==> src/rtl/dmem_arbiter.sv <==
// CPU/DMA arbiter for the shared single-port DMEM.
// Fixed CPU priority with a starvation-forced DMA slot.
module dmem_arbiter #(
  parameter int ADDR_WIDTH   = 14,
  parameter int STARVE_LIMIT = 8
) (
  input  logic                  clk,
  input  logic                  rst_n,
  input  logic                  cpu_req,
  input  logic [3:0]            cpu_we,
  input  logic [ADDR_WIDTH-1:0] cpu_addr,
  input  logic [31:0]           cpu_wdata,
  output logic                  cpu_stall,
  output logic                  cpu_rvalid,
  output logic [31:0]           cpu_rdata,
  input  logic                  dma_req,
  input  logic [3:0]            dma_we,
  input  logic [ADDR_WIDTH-1:0] dma_addr,
  input  logic [31:0]           dma_wdata,
  output logic                  dma_gnt,
  output logic                  dma_rvalid,
  output logic [31:0]           dma_rdata,
  output logic                  mem_en,
  output logic [3:0]            mem_we,
  output logic [ADDR_WIDTH-1:0] mem_addr,
  output logic [31:0]           mem_wdata,
  input  logic [31:0]           mem_rdata,
  output logic [15:0]           force_cnt
);

  localparam int SW = $clog2(STARVE_LIMIT + 1);

  typedef enum logic {
    CPU_PRI,
    DMA_FORCE
  } state_e;

  typedef enum logic [1:0] {
    R_NONE,
    R_CPU,
    R_DMA
  } resp_e;

  state_e          state_q, state_d;
  resp_e           resp_q, resp_d;
  logic [SW-1:0]   starve_q, starve_d;
  logic [SW-1:0]   starve_inc;
  logic [15:0]     fcnt_q, fcnt_d;
  logic            gnt_cpu, gnt_dma;
  logic            lose, hit;

  // Grants are held low in reset so the memory port stays quiet.
  always_comb begin
    gnt_cpu = 1'b0;
    gnt_dma = 1'b0;
    if (rst_n) begin
      if (state_q == DMA_FORCE && dma_req) gnt_dma = 1'b1;
      else if (cpu_req)                    gnt_cpu = 1'b1;
      else if (dma_req)                    gnt_dma = 1'b1;
    end
  end

  assign lose       = dma_req & ~gnt_dma;
  assign starve_inc = starve_q + SW'(1);
  assign hit        = lose && (starve_inc == SW'(STARVE_LIMIT));

  always_comb begin
    starve_d = '0;
    state_d  = CPU_PRI;
    if (hit)       state_d  = DMA_FORCE;
    else if (lose) starve_d = starve_inc;
  end

  always_comb begin
    fcnt_d = fcnt_q;
    if (state_q == DMA_FORCE && gnt_dma && fcnt_q != 16'hFFFF)
      fcnt_d = fcnt_q + 16'd1;
  end

  always_comb begin
    resp_d = R_NONE;
    if (gnt_cpu && cpu_we == 4'd0)      resp_d = R_CPU;
    else if (gnt_dma && dma_we == 4'd0) resp_d = R_DMA;
  end

  always_ff @(posedge clk or negedge rst_n) begin
    if (!rst_n) begin
      state_q  <= CPU_PRI;
      resp_q   <= R_NONE;
      starve_q <= '0;
      fcnt_q   <= '0;
    end else begin
      state_q  <= state_d;
      resp_q   <= resp_d;
      starve_q <= starve_d;
      fcnt_q   <= fcnt_d;
    end
  end

  always_comb begin
    mem_we    = '0;
    mem_addr  = '0;
    mem_wdata = '0;
    unique case (1'b1)
      gnt_cpu: begin
        mem_we    = cpu_we;
        mem_addr  = cpu_addr;
        mem_wdata = cpu_wdata;
      end
      gnt_dma: begin
        mem_we    = dma_we;
        mem_addr  = dma_addr;
        mem_wdata = dma_wdata;
      end
      default: ;
    endcase
  end

  assign mem_en     = gnt_cpu | gnt_dma;
  assign cpu_stall  = rst_n & cpu_req & ~gnt_cpu;
  assign dma_gnt    = dma_req & gnt_dma;
  assign cpu_rvalid = (resp_q == R_CPU);
  assign dma_rvalid = (resp_q == R_DMA);
  assign cpu_rdata  = cpu_rvalid ? mem_rdata : 32'd0;
  assign dma_rdata  = dma_rvalid ? mem_rdata : 32'd0;
  assign force_cnt  = fcnt_q;

endmodule

==> config.mk <==
export PLATFORM = ihp-sg13g2
export DESIGN_NAME = dmem_arbiter
export DESIGN_NICKNAME = d
export VERILOG_FILES = /design/src/rtl/dmem_arbiter.sv
export SDC_FILE = /design/constraint.sdc
export NUM_CORES = 1
export LEC_CHECK = 0
export BUFFER_PORTS_ARGS = -buffer_cell sg13g2_buf_2
export CORE_MARGIN = 17
export CORE_UTILIZATION = 32
export CTS_CLUSTER_SIZE = 7
export DETAILED_ROUTE_END_ITERATION = 10
export HOLD_SLACK_MARGIN = 0.08
export PLACE_DENSITY_LB_ADDON = 0.12
export SYNTH_ARGS = -nofsm -noshare
export SYNTH_HDL_FRONTEND = slang
export SYNTH_SLANG_ARGS = --single-unit
==> constraint.sdc <==
create_clock -name clk -period 1.1 [get_ports clk]
set_clock_uncertainty 0.2 [all_clocks]
set_input_delay 0.055 -clock clk [delete_from_list [all_inputs] [get_ports clk]]
set_output_delay 0.055 -clock clk [all_outputs]
set_load 0.01 [all_outputs]
==> ihp-sg13g2_excerpts/config.mk <==
# From ihp-sg13g2/config.mk (excerpt)
# A value set with ?= is a default, which the design's own settings replace.
export DONT_USE_CELLS += \
sg13g2_lgcp_1 \
sg13g2_sighold \
sg13g2_slgcp_1 \
sg13g2_dfrbp_2
export IO_PLACER_V ?= Metal2
export IO_PLACER_H ?= Metal3
export MIN_ROUTING_LAYER    ?= Metal2
export MAX_ROUTING_LAYER    ?= Metal5
==> ihp-sg13g2_excerpts/tech.lef <==
# From ihp-sg13g2/lef/sg13g2_tech.lef (excerpt)
LAYER Metal1
  TYPE ROUTING ;
  DIRECTION HORIZONTAL ;
  PITCH 0.42 ;
  WIDTH 0.16 ;
END Metal1
LAYER Metal2
  TYPE ROUTING ;
  DIRECTION VERTICAL ;
  PITCH 0.48 ;
  WIDTH 0.20 ;
END Metal2
LAYER Metal3
  TYPE ROUTING ;
  DIRECTION HORIZONTAL ;
  PITCH 0.42 ;
  WIDTH 0.20 ;
END Metal3
LAYER Metal4
  TYPE ROUTING ;
  DIRECTION VERTICAL ;
  PITCH 0.48 ;
  WIDTH 0.20 ;
END Metal4
LAYER Metal5
  TYPE ROUTING ;
  DIRECTION HORIZONTAL ;
  PITCH 0.42 ;
  WIDTH 0.20 ;
END Metal5
# From ihp-sg13g2/lef/sg13g2_stdcell.lef (excerpt)
SITE CoreSite
  CLASS CORE ;
  SIZE 0.48 BY 3.78 ;
END CoreSite
==> ihp-sg13g2_excerpts/setRC.tcl <==
# From ihp-sg13g2/setRC.tcl (excerpt)
# Resistance in kohm and capacitance in pF, per um of wire. Final timing uses extracted values instead.
set_layer_rc -layer Metal2 -resistance 2.53519E-03 -capacitance 1.69121E-04
set_layer_rc -layer Metal3 -resistance 1.54329E-03 -capacitance 1.82832E-04
set_layer_rc -layer Metal4 -resistance 6.31424E-04 -capacitance 1.66454E-04
set_layer_rc -layer Metal5 -resistance 6.84051E-04 -capacitance 8.57431E-05
set_wire_rc -signal -resistance 2.07259E-03 -capacitance 1.73072E-04
set_wire_rc -clock -resistance 2.48603E-03 -capacitance 1.44812E-04
==> ihp-sg13g2_excerpts/cells.lib <==
/* Excerpt of the cell library that the flow read, with its values unchanged. It holds, for a
   selection of cell families, the type with the most instances after synthesis of the first run.
   Some cells of the worst setup path after synthesis of the first run are included. Some of that
   path's arcs have their delay table, in full. Where several tables fit an arc's edges, the slowest
   sets its delay; tables that set no delay on this path are left out. Other cells, attributes and
   tables are omitted. */
/* ihp-sg13g2/lib/sg13g2_stdcell_typ_1p20V_25C.lib */
library (sg13g2_stdcell_typ_1p20V_25C) {
  delay_model : table_lookup;
  capacitive_load_unit (1,pf);
  leakage_power_unit : "1pW";
  time_unit : "1ns";
  voltage_unit : "1V";
  input_threshold_pct_fall : 50;
  input_threshold_pct_rise : 50;
  nom_temperature : 25;
  nom_voltage : 1.2;
  output_threshold_pct_fall : 50;
  output_threshold_pct_rise : 50;
  slew_lower_threshold_pct_fall : 20;
  slew_lower_threshold_pct_rise : 20;
  slew_upper_threshold_pct_fall : 80;
  slew_upper_threshold_pct_rise : 80;
  operating_conditions (sg13g2_stdcell_typ_1p20V_25C) {
    process : 1;
    temperature : 25;
    voltage : 1.2;
  }
  lu_table_template (TIMING_DELAY_7x7ds1) {
    variable_1 : input_net_transition;
    variable_2 : total_output_net_capacitance;
  }
  cell (sg13g2_a22oi_1) {
    area : 10.8486;
    cell_leakage_power : 138.865;
    pin (Y) {
      direction : "output";
      function : "!((A1*A2)+(B1*B2))";
      max_capacitance : 0.3;
    }
    pin (A1) {
      direction : "input";
      capacitance : 0.00310361;
      rise_capacitance : 0.00308057;
      fall_capacitance : 0.00312665;
    }
    pin (A2) {
      direction : "input";
      capacitance : 0.00309569;
      rise_capacitance : 0.00314706;
      fall_capacitance : 0.00304433;
    }
    pin (B1) {
      direction : "input";
      capacitance : 0.00303787;
      rise_capacitance : 0.00317505;
      fall_capacitance : 0.0029007;
    }
    pin (B2) {
      direction : "input";
      capacitance : 0.00301539;
      rise_capacitance : 0.00307879;
      fall_capacitance : 0.002952;
    }
  }
  cell (sg13g2_and2_1) {
    area : 9.072;
    cell_leakage_power : 137.61;
    pin (X) {
      direction : "output";
      function : "(A*B)";
      max_capacitance : 0.3;
    }
    pin (A) {
      direction : "input";
      capacitance : 0.00254256;
      rise_capacitance : 0.00254437;
      fall_capacitance : 0.00254074;
    }
    pin (B) {
      direction : "input";
      capacitance : 0.00253612;
      rise_capacitance : 0.0025895;
      fall_capacitance : 0.00248274;
    }
  }
  cell (sg13g2_buf_2) {
    area : 9.072;
    pin (X) {
      direction : "output";
      function : "A";
      max_capacitance : 0.6;
      timing () {
        related_pin : "A";
        timing_sense : positive_unate;
        timing_type : combinational;
        cell_fall (TIMING_DELAY_7x7ds1) {
          index_1 ("0.0186, 0.0966, 0.174, 0.3294, 0.6408, 1.263, 2.5074");
          index_2 ("0.001, 0.0468, 0.078, 0.1296, 0.216, 0.36, 0.6");
          values ( \
            "0.0610477, 0.122568, 0.157706, 0.215185, 0.311077, 0.470558, 0.736255", \
            "0.0973287, 0.160149, 0.195372, 0.252816, 0.348678, 0.508213, 0.773823", \
            "0.121182, 0.185907, 0.221283, 0.278717, 0.374545, 0.533945, 0.799671", \
            "0.154834, 0.224317, 0.259635, 0.317004, 0.4127, 0.572011, 0.837483", \
            "0.200369, 0.278554, 0.314848, 0.371552, 0.466412, 0.625818, 0.890958", \
            "0.25536, 0.348347, 0.386094, 0.442896, 0.537948, 0.696205, 0.961124", \
            "0.323575, 0.436744, 0.478766, 0.539276, 0.635419, 0.794093, 1.05872" \
          );
        }
      }
    }
    pin (A) {
      direction : "input";
      capacitance : 0.00261926;
      rise_capacitance : 0.002663;
      fall_capacitance : 0.00257552;
    }
  }
  cell (sg13g2_dfrbpq_1) {
    area : 48.9888;
    cell_leakage_power : 510.516;
    pin (Q) {
      direction : "output";
      function : "IQ";
      max_capacitance : 0.3;
    }
    pin (CLK) {
      direction : "input";
      capacitance : 0.00276968;
      rise_capacitance : 0.00296935;
      fall_capacitance : 0.00253673;
    }
    pin (D) {
      direction : "input";
      capacitance : 0.00141962;
      rise_capacitance : 0.00140953;
      fall_capacitance : 0.00142972;
    }
    pin (RESET_B) {
      direction : "input";
      capacitance : 0.00508666;
      rise_capacitance : 0.00509659;
      fall_capacitance : 0.00507838;
    }
    ff (IQ,IQN) {
      clear : "RESET_B'";
      clocked_on : "CLK";
      next_state : "D";
    }
  }
  cell (sg13g2_inv_1) {
    area : 5.4432;
    cell_leakage_power : 63.0032;
    pin (Y) {
      direction : "output";
      function : "!(A)";
      max_capacitance : 0.3;
    }
    pin (A) {
      direction : "input";
      capacitance : 0.00286745;
      rise_capacitance : 0.0029192;
      fall_capacitance : 0.00281571;
    }
  }
  cell (sg13g2_mux2_1) {
    area : 18.144;
    pin (X) {
      direction : "output";
      function : "(!S*A0)+(S*A1)";
      max_capacitance : 0.3;
      timing () {
        related_pin : "S";
        timing_sense : negative_unate;
        timing_type : combinational;
        when : "(A0 * !A1)";
        cell_fall (TIMING_DELAY_7x7ds1) {
          index_1 ("0.0186, 0.0966, 0.174, 0.3294, 0.6408, 1.263, 2.5074");
          index_2 ("0.001, 0.0234, 0.039, 0.0648, 0.108, 0.18, 0.3");
          values ( \
            "0.138607, 0.204684, 0.240811, 0.299048, 0.395457, 0.555442, 0.821987", \
            "0.171992, 0.237997, 0.274246, 0.332492, 0.428918, 0.58914, 0.855724", \
            "0.193266, 0.259153, 0.295551, 0.353757, 0.450214, 0.610351, 0.876965", \
            "0.223782, 0.289763, 0.326061, 0.384371, 0.480781, 0.640974, 0.90745", \
            "0.268417, 0.334422, 0.370815, 0.429111, 0.525507, 0.685743, 0.952196", \
            "0.330238, 0.396961, 0.433315, 0.491585, 0.588106, 0.748273, 1.01484", \
            "0.412935, 0.481315, 0.517845, 0.576458, 0.672935, 0.833431, 1.0999" \
          );
        }
      }
    }
    pin (A0) {
      direction : "input";
      capacitance : 0.00278055;
      rise_capacitance : 0.00282301;
      fall_capacitance : 0.00273808;
    }
    pin (A1) {
      direction : "input";
      capacitance : 0.00288461;
      rise_capacitance : 0.0029269;
      fall_capacitance : 0.00284232;
    }
    pin (S) {
      direction : "input";
      capacitance : 0.00505031;
      rise_capacitance : 0.00509659;
      fall_capacitance : 0.00500403;
    }
  }
  cell (sg13g2_nor4_1) {
    area : 10.8864;
    pin (Y) {
      direction : "output";
      function : "!(A+B+C+D)";
      max_capacitance : 0.3;
      timing () {
        related_pin : "C";
        timing_sense : negative_unate;
        timing_type : combinational;
        cell_rise (TIMING_DELAY_7x7ds1) {
          index_1 ("0.0186, 0.0966, 0.174, 0.3294, 0.6408, 1.263, 2.5074");
          index_2 ("0.001, 0.0234, 0.039, 0.0648, 0.108, 0.18, 0.3");
          values ( \
            "0.0976314, 0.364548, 0.54786, 0.850522, 1.35733, 2.20188, 3.60953", \
            "0.121566, 0.390387, 0.574334, 0.877756, 1.38513, 2.22972, 3.63807", \
            "0.138547, 0.414868, 0.598958, 0.902999, 1.41077, 2.25563, 3.66303", \
            "0.163263, 0.464243, 0.65016, 0.954189, 1.46602, 2.3075, 3.71508", \
            "0.196513, 0.553397, 0.750414, 1.06015, 1.56927, 2.41505, 3.82401", \
            "0.248166, 0.692321, 0.918785, 1.25439, 1.78005, 2.62844, 4.03674", \
            "0.331906, 0.897811, 1.17703, 1.5711, 2.1554, 3.04668, 4.46944" \
          );
        }
      }
    }
    pin (A) {
      direction : "input";
      capacitance : 0.00298675;
      rise_capacitance : 0.0029524;
      fall_capacitance : 0.00302109;
    }
    pin (B) {
      direction : "input";
      capacitance : 0.003003;
      rise_capacitance : 0.00299387;
      fall_capacitance : 0.00301212;
    }
    pin (C) {
      direction : "input";
      capacitance : 0.00297233;
      rise_capacitance : 0.00298617;
      fall_capacitance : 0.00295848;
    }
    pin (D) {
      direction : "input";
      capacitance : 0.00283259;
      rise_capacitance : 0.00292446;
      fall_capacitance : 0.00274073;
    }
  }
}
# Cells and area after synthesis of the first run, for the excerpt's cell types

Cells by type:

| cell                          | number | area of all instances (um^2) |
|---|---|---|
| and2_1                        | 68     | 616.9 |
| inv_1                         | 58     | 315.7 |
| a22oi_1                       | 50     | 542.4 |
| dfrbpq_1                      | 23     | 1,126.7 |
| nor4_1                        | 5      | 54.4 |
| mux2_1                        | 2      | 36.3 |
| buf_2                         | 1      | 9.1 |
| types not in the excerpt (16) | 86     | 796.5 |
| total                         | 293    | 3,498.1 |

# Worst setup path after synthesis of the first run, arc by arc

Ideal clock, no wire load.

Kind: register to register
Launch clock arrival: 0.0000 ns

Arc by arc:

| cell     | pins   | transitions | input transition (ns) | fanout | load (pF) | cell delay (ns) |
|---|---|---|---|---|---|---|
| dfrbpq_1 | CLK->Q | rise->rise  | 0.0000                | 5      | 0.0246    | 0.2158 |
| nand3_1  | C->Y   | rise->fall  | 0.1080                | 3      | 0.0086    | 0.1336 |
| or3_1    | B->X   | fall->fall  | 0.1060                | 1      | 0.0026    | 0.1641 |
| buf_2    | A->X   | fall->fall  | 0.0336                | 7      | 0.0211    | 0.0951 |
| nor4_1   | C->Y   | fall->rise  | 0.0452                | 1      | 0.0051    | 0.1547 |
| mux2_1   | S->X   | rise->fall  | 0.1582                | 1      | 0.0014    | 0.1902 |

Arrival: 0.9536 ns
Required time: 0.7780 ns
Setup slack: -0.1755 ns

==> results of run 1 <==
## worst max-delay path, stage by stage, from the launching register on
cell and delay (ns):
dfrbpq_1 0.18, buf_2 0.09, inv_2 0.03, a21oi_2 0.06
buf_8 0.10, buf_16 0.08, buf_16 0.07, a22oi_1 0.10
inv_1 0.05, buf_2 0.09
## final cells by class
type | instances | area (µm²)
Timing Repair Buffer | 381 | 4210
Fill cell | 540 | 2840
Multi-Input combinational cell | 192 | 2040
Sequential cell | 23 | 1140
Inverter | 58 | 318
Clock buffer | 6 | 79.8
Clock inverter | 1 | 5.44
## cells in the final DEF, fill, tap and decap left out, types with 3 or more instances in the layout
cell and n:
buf_8 17, a21oi_1 4, nand2_1 10, buf_16 14
buf_2 276, buf_4 9, nor2_1 7, nor3_2 6
xnor2_1 4, dfrbpq_2 6, and2_1 68, xor2_1 6
a22oi_1 50, nor4_2 3, nand3_1 9, inv_1 58
dlygate4sd3_1 12, a21oi_2 7, buf_1 59, dfrbpq_1 17
## final timing paths
kind | start | to | slack (ns)
min | dma_req | force_cnt[15] | 0.07
min in group asynchronous | rst_n | force_cnt[5] | 0.11
max reg2reg | state_q | force_cnt[11] | -0.14
max in group asynchronous | rst_n | state_q | 0.29
min reg2reg | starve_q[0] | starve_q[0] | 0.11
max | state_q | mem_wdata[18] | -0.18
## flip-flops by register name (all words and copies together) (netlist names)
signal,count
resp_q,2
force_cnt,16
state_q,1
starve_q,4
## logic make-up (layout without fill, tap and decap cells)
| group | Yosys count | in the layout | synth area share, % |
|---|---|---|---|
| simple gates | 117 | 117 | 30.3 |
| buf+inv | 78 | 446 | 13.2 |
| compound gates | 63 | 63 | 19.0 |
| flops | 23 | 23 | 32.2 |
| xor+xnor | 10 | 10 | 4.15 |
| mux | 2 | 2 | 1.04 |
## per-layer routing
layer   up-vias  GRT usage (%)
Metal1     1718              -
Metal2     1506           29.8
Metal3      105           18.4
Metal4        2          0.484
Metal5        -              0
## per-stage QoR
stage	setup slack (ns)	hold WS [ns]
2_1_floorplan	-0.110	-0.0480
3_3_place_gp	-0.0619	0.0423
3_5_place_dp	-0.0865	0.0516
4_1_cts	-0.174	0.0461
5_1_grt	-0.252	0.0928
6_report	-0.182	0.0666
## power by group through the flow
stage / sequential (mW) / combinational [mW] / clock, mW
final: 1.12 / 0.564 / 0.365
after global routing: 1.12 / 0.606 / 0.418
after CTS: 1.12 / 0.534 / 0.378
after detailed placement: 1.14 / 0.462 / 0
after global placement: 1.14 / 0.450 / 0
after floorplan: 1.14 / 0.127 / 0
## timing repair
| item | CTS | global route |
|---|---|---|
| gates resized for setup | 67 | 25 |
| setup buffers | 20 | 14 |
| endpoints found under the hold margin | 14 | 0 |
| pin swaps | 80 | 42 |
| setup endpoints to repair | 130 | 137 |
| hold buffers | 12 | 0 |
| gates cloned | 0 | 0 |
==> results.toml, run 1 <==
[status]
violations = "setup timing"
status = "finished with violations"

[drt]
drc = 0
wl_metal4_um = 734
dr.pass1.iters = 4
vias = 3331
drt-initial-drc-count = 256
wl_metal2_mm = 9.15
totalWireLength_mm = 17.7
ant_nets = 0
highest_layer = "Metal5"
via_per_inst = 5.04
wl_per_cell_um = 26.8
metal3_wirelength_mm = 7.84

[critical_path]
required_ns = 0.84
path_class = "flop to output port"
critPathLaunchType = "flop"
cp-end-kind = "output port"
arrival_ns = 1.03
reg2reg_depth = 6
cp_max_fo = 6

[place]
placed_area_um2 = 6480
dpl.cell_count = 610
gp_congestion = 0.694
port_buffers = 270
hpwl_mm = 14.1

[worst_hold_path]
min_path_type = "input pin to flop"
whs_path_depth = 6

[logic_synthesis]
synthFlopType = "dfrbpq_1"
synth_top_area_cell = "dfrbpq_1"
synth_top_area_share_pct = 32.2
ys_seq_area_share_pct = 32.2
synth_area_per_cell_um2 = 11.9
yosys-top-cells-count = "and2_1 (68), inv_1 (58), a22oi_1 (50)"
synth.area.top_cells = "dfrbpq_1 (32%), and2_1 (18%), a22oi_1 (16%), inv_1 (9.0%), buf_1 (3.9%)"
syn-cell-area_um2 = 3500
ys_types = 23
ys_ff_latch = 23
synthCells = 293
synth.most_common_cell = "and2_1"
syn_nets = 429
ys_warn_count = 1

[cts]
numCtsBuffers = 5
cts_tree = "built"
h-tree-depth = 2
max-clock-path-buffers = 2
cts_root_buf = "buf_4"
clock_latency_ns = 0.19
clkSlewWorstSetupHoldPaths_ns = 0.04
cts_sinks = 23

[power]
p_leak_nw = 257
p_clk_share_pct = 17.8
power_density_nw_per_um2 = 263
switching_share_pct = 20.8
seq_power_share_pct = 54.7
ir_drop_mv = 4.75
pwr-share-comb_pct = 27.5
p_int_mw = 1.63
net-switching-power_mw = 0.426
total_power_mw = 2.05

[grt]
grt_max_degree = 9
grt_pass1_wl_mm = 25.1
antenna_found_initial = 0
grt_pass1_vias = 3325
grt_overflow = 0
track_usage_pct = 11.8

[sta]
rsz0062_at_grt = "yes"
setup-tns-final_ns = -10.41
worstMarginPinSlew_ns = 0.220
finalCriticalPeriod_ns = 1.28
final-setup-viol-count = 120
drv_slew = 0
fin_ws_ns = -0.182
hold_viol = 0
drv_fanout = 0
slew_headroom_pct = 91.2
fmax_mhz = 780
finalCritPeriodShare_pct = 117

[die]
io_pins = 271
die_w_um = 139
fp.dieArea_um2 = 19200
coreArea_um2 = 10600
die_h_um = 139
start_util_pct = 32.9
row_count = 27
taps = 0

[final_layout]
nets = 797
final_util_pct = 73.3
syn_to_final_growth_pct = 123
fin_area_um2 = 7790
n_antenna_cell = 0
instances_no_fill = 661
drive_gt1_share_pct = 52.6

[run]
drv_cap = 0
Note: power is estimated with default switching activity, not from simulation.
==> run 2: changes to the inputs <==
SETUP_SLACK_MARGIN = 0.15   (was unset)
==> run 2 against run 1 <==
  * The run ends with hold timing, setup timing unresolved
  * Worst setup slack worse by 0.019 ns
  * Final area is 2.5% lower
  * Clock-buffer cell count stayed put
  * Clock power is 1% higher
  * Sequential share of layout area is 0.45 points higher
  * Die area stayed put
  * Register-to-register slack worse by 0.06 ns
  * Highest routed layer unchanged
==> results.toml, run 2 (synthesis results as in run 1) <==
[final_layout]
multi_input_area_um2 = 2010
regArea_um2 = 1140
final_util_pct = 71.4
largest_reg_flops = 16
instances_no_fill = 654
fillers = 539
final_common_cell = "buf_2"
final_cell_mix = "buf_2 (282), and2_1 (68), inv_1 (58)"
n_antenna_cell = 0
syn_to_final_growth_pct = 117
drive_gt1_share_pct = 54.4
nets = 790

[cts]
clock_latency_ns = 0.19
numCtsBuffers = 5
cts_root_buf = "buf_4"
cts_hold_buf = 11
h-tree-depth = 2
clkSlewWorstSetupHoldPaths_ns = 0.05
cts_sinks = 23
cts_tree = "built"
max-clock-path-buffers = 2

[drt]
dr.pass1.iters = 4
totalWireLength_mm = 17.2
drt-initial-drc-count = 190
wl_per_cell_um = 26.4
drc = 0
ant_nets = 0
via_per_inst = 5.01
vias = 3276

[die]
fp.dieArea_um2 = 19200
taps = 0
die_h_um = 139
die_w_um = 139
row_count = 27
coreArea_um2 = 10600
start_util_pct = 32.9
io_pins = 271

[power]
p_leak_nw = 268
net-switching-power_mw = 0.419
power_density_nw_per_um2 = 267
ir_drop_mv = 3.17
total_power_mw = 2.02
pwr-share-comb_pct = 26.2
seq_power_share_pct = 55.5
p_clk_share_pct = 18.3
p_int_mw = 1.61
switching_share_pct = 20.7

[status]
violations = "hold timing, setup timing"
status = "finished with violations"

[worst_hold_path]
min_path_type = "input pin to flop"

[grt]
grt_pass1_vias = 3290
antenna_found_initial = 0
track_usage_pct = 11.6
grt_overflow = 0
grt_pass1_wl_mm = 24.6
grt_max_degree = 9

[run]
drv_cap = 0

[sta]
finalCritPeriodShare_pct = 118
setup-tns-final_ns = -11.79
drv_slew = 0
rsz0062_at_grt = "yes"
hold_viol = 1
fin_ws_ns = -0.201
finalCriticalPeriod_ns = 1.30
drv_fanout = 0
fmax_mhz = 769
whs_ns = -0.0294
worstMarginPinSlew_ns = 0.220
final-setup-viol-count = 131
slew_headroom_pct = 91.2

[place]
port_buffers = 270
gp_congestion = 0.695
dpl.cell_count = 607
hpwl_mm = 13.9

[critical_path]
path_class = "flop to flop"
arrival_ns = 1.16
cp-end-kind = "flop"
cp_max_fo = 6
critPathLaunchType = "flop"
required_ns = 0.96
-- run 2: final cells by class --
| class | count | area share [%] |
|---|---|---|
| repair buffers | 374 | 53.1 |
| multi-input cells | 192 | 26.5 |
| flip-flops and latches | 23 | 15.1 |
| inverters | 58 | 4.23 |
| clock buffers | 6 | 1.05 |
| clock inverters | 1 | 0.0717 |
-- run 2: path summary, 6_finish.rpt --
check,start,end,slack [ns],cells after the start
worst max-delay path,state_q,force_cnt[11],-0.20,6
worst min-delay path,dma_req,state_q,-0.03,4
worst max register to register,state_q,force_cnt[11],-0.20,6
worst min register to register,starve_q[3],state_q,0.07,1
max in group asynchronous,rst_n,force_cnt[1],0.23,4
min in group asynchronous,rst_n,force_cnt[6],0.20,4
-- run 2: what timing repair did --
item	CTS	global route
pin swaps	72	46
setup buffers	24	5
resized for setup	80	24
endpoints found under the setup margin	140	142
endpoints found under the hold margin	14	7
-- run 2: metal layers --
metal   routed length [µm]  vias up  track usage [%]
Metal4                 403        2                0
Metal1                   -     1703                -
Metal5                   4        -                0
Metal2                9120     1493             29.3
Metal3                7710       78             18.4
-- run 2: per-stage QoR --
step	cell area [µm²]	worst slack, ns
after floorplan	3540	-0.110
after global placement	6350	-0.0695
after detailed placement	6360	-0.126
after CTS	7390	-0.175
after global routing	7600	-0.259
final	7600	-0.201
-- run 2: worst max-delay path: stages (launching register included) --
cell and delay [ns]:
dfrbpq_2 0.20, buf_1 0.07, nand3_1 0.09, or3_2 0.26, buf_1 0.10, nor4_2 0.12, xnor2_1 0.12
-- run 2: power by group through the flow --
stage	registers (mW)	clock network, mW	logic (mW)
final	1.12	0.370	0.531
after global routing	1.12	0.408	0.568
after CTS	1.12	0.376	0.516
after detailed placement	1.14	0	0.444
after global placement	1.14	0	0.433
after floorplan	1.14	0	0.130
==> run 3: changes to the inputs <==
PLACE_DENSITY = 0.78   (was unset)
PLACE_DENSITY_LB_ADDON = unset   (was 0.12)
==> run 3 against run 2 <==
  * The run still ends with hold timing, setup timing unresolved
  * Final cell count unchanged
  * Final area grew 3.7%
  * Clock-buffer cell count up 1
  * Register-to-register slack improved by 0.07 ns
  * Non-clock buffer count down 1
  * Power grew 1.5%
  * Sequential cell count unchanged
  * Combinational power rose by 5.1%
  * First-iteration DRC count grew 56%
  * Fmax increased by 1.1%
  * Critical path type is now flop to output port
==> results.toml, run 3 (synthesis results as in run 1) <==
[cts]
cts_sinks = 23
clock_latency_ns = 0.19
cts_tree = "built"
max-clock-path-buffers = 2
h-tree-depth = 2
cts_hold_buf = 6
cts_root_buf = "buf_4"
clkSlewWorstSetupHoldPaths_ns = 0.05
numCtsBuffers = 5

[worst_hold_path]
whs_path_depth = 3
min_path_type = "input pin to flop"

[drt]
drc = 0
via_per_inst = 5.38
drt-initial-drc-count = 296
ant_nets = 0
totalWireLength_mm = 19.7
wl_per_cell_um = 30.2
vias = 3521
dr.pass1.iters = 6

[sta]
slew_headroom_pct = 92.1
whs_ns = -0.118
drv_slew = 0
finalCritPeriodShare_pct = 117
rsz0062_at_grt = "yes"
hold_viol = 6
drv_fanout = 0
worstMarginPinSlew_ns = 0.198
fin_ws_ns = -0.187
finalCriticalPeriod_ns = 1.29
fmax_mhz = 777
final-setup-viol-count = 137

[die]
row_count = 27
taps = 0
die_w_um = 139
die_h_um = 139
coreArea_um2 = 10600
fp.dieArea_um2 = 19200
start_util_pct = 32.9
io_pins = 271

[final_layout]
drive_gt1_share_pct = 56.3
multi_input_area_um2 = 2060
n_antenna_cell = 0
regArea_um2 = 1140
final_common_cell = "buf_2"
final_cell_mix = "buf_2 (279), and2_1 (67), inv_1 (57)"
fillers = 501
largest_reg_flops = 16
syn_to_final_growth_pct = 125
nets = 789

[grt]
track_usage_pct = 12.5
grt_pass1_wl_mm = 26.6
grt_pass1_vias = 3287
grt-busiest-layer = "Metal2"
grt_use_metal2_pct = 33.5
use_metal3_pct = 18.2
grt_overflow = 0
grt_max_degree = 9
grt_util_metal4_pct = 0.363
antenna_found_initial = 0

[place]
gp_congestion = 0.621
port_buffers = 270
dp_slack_ns = -0.146
hpwl_mm = 15.1

[run]
drv_cap = 0

[power]
power_density_nw_per_um2 = 261
p_leak_nw = 263
ir_drop_mv = 2.95

[critical_path]
arrival_ns = 1.03
reg2reg_depth = 6
cp-end-kind = "output port"
cp_max_fo = 8
path_class = "flop to output port"
critPathLaunchType = "flop"
required_ns = 0.84

[status]
status = "finished with violations"
violations = "hold timing, setup timing"
[run 3: cell types whose count changed in the layout (fill, tap and decap cells not counted), sizes merged]
cell,delta
buf,+5
dlygate4sd3,-5
[run 3: final timing paths]
kind	start	to	slack (ns)
setup / recovery	state_q	mem_addr[10]	-0.19
hold / removal	dma_we[2]	resp_q[1]	-0.12
setup reg to reg	force_cnt[9]	force_cnt[1]	-0.13
hold reg to reg	starve_q[3]	state_q	0.07
max in group asynchronous	rst_n	force_cnt[8]	0.22
min in group asynchronous	rst_n	starve_q[3]	0.15
[run 3: power by group]
group	total, mW	switching (mW)	internal, mW
clock	0.373	0.182	0.191
combinational	0.558	0.243	0.315
sequential	1.13	0.00732	1.12
total	2.06	0.432	1.62
[run 3: metal layers]
metal / wire [µm] / part of all wire (%) / vias up
Metal4: 1400 / 7.1 / 0
Metal5: 0 / 0 / -
Metal1: - / - / 1700
Metal3: 8020 / 41 / 188
Metal2: 10300 / 52 / 1633
[run 3: cell type report]
class | instances | share of cell area (%)
clock buffers | 7 | 1.11
clock inverters | 1 | 0.0691
inverters | 58 | 4.06
multi-input cells | 192 | 26.2
flip-flops and latches | 23 | 14.5
repair buffers | 373 | 54.1
[run 3: through the flow]
step	util (%)	instance area, µm²	TNS [ns]	power, mW	cells
floorplan	-	3540	-0.965	1.27	293
global placement	60.9	6470	-2.21	1.59	617
detailed placement	60.9	6470	-4.34	1.60	617
CTS	70.1	7460	-10.16	2.03	648
global route	74.1	7870	-23.01	2.14	654
finish	74.1	7870	-12.91	2.06	654
[run 3: critical path, cell delays in order (launching register included)]
cell and delay, ns:
dfrbpq_1 0.19, buf_2 0.09, inv_2 0.03, a21oi_2 0.10, buf_8 0.13, buf_16 0.08
a22oi_1 0.07, inv_1 0.06, buf_2 0.10
[run 3: repair_timing]
| item | in CTS | in global routing |
|---|---|---|
| pin swaps | 96 | 27 |
| endpoints found under the setup margin | 141 | 141 |
| endpoints found under the hold margin | 17 | 9 |
| setup buffers | 17 | 6 |
| gates resized for setup | 81 | 36 |
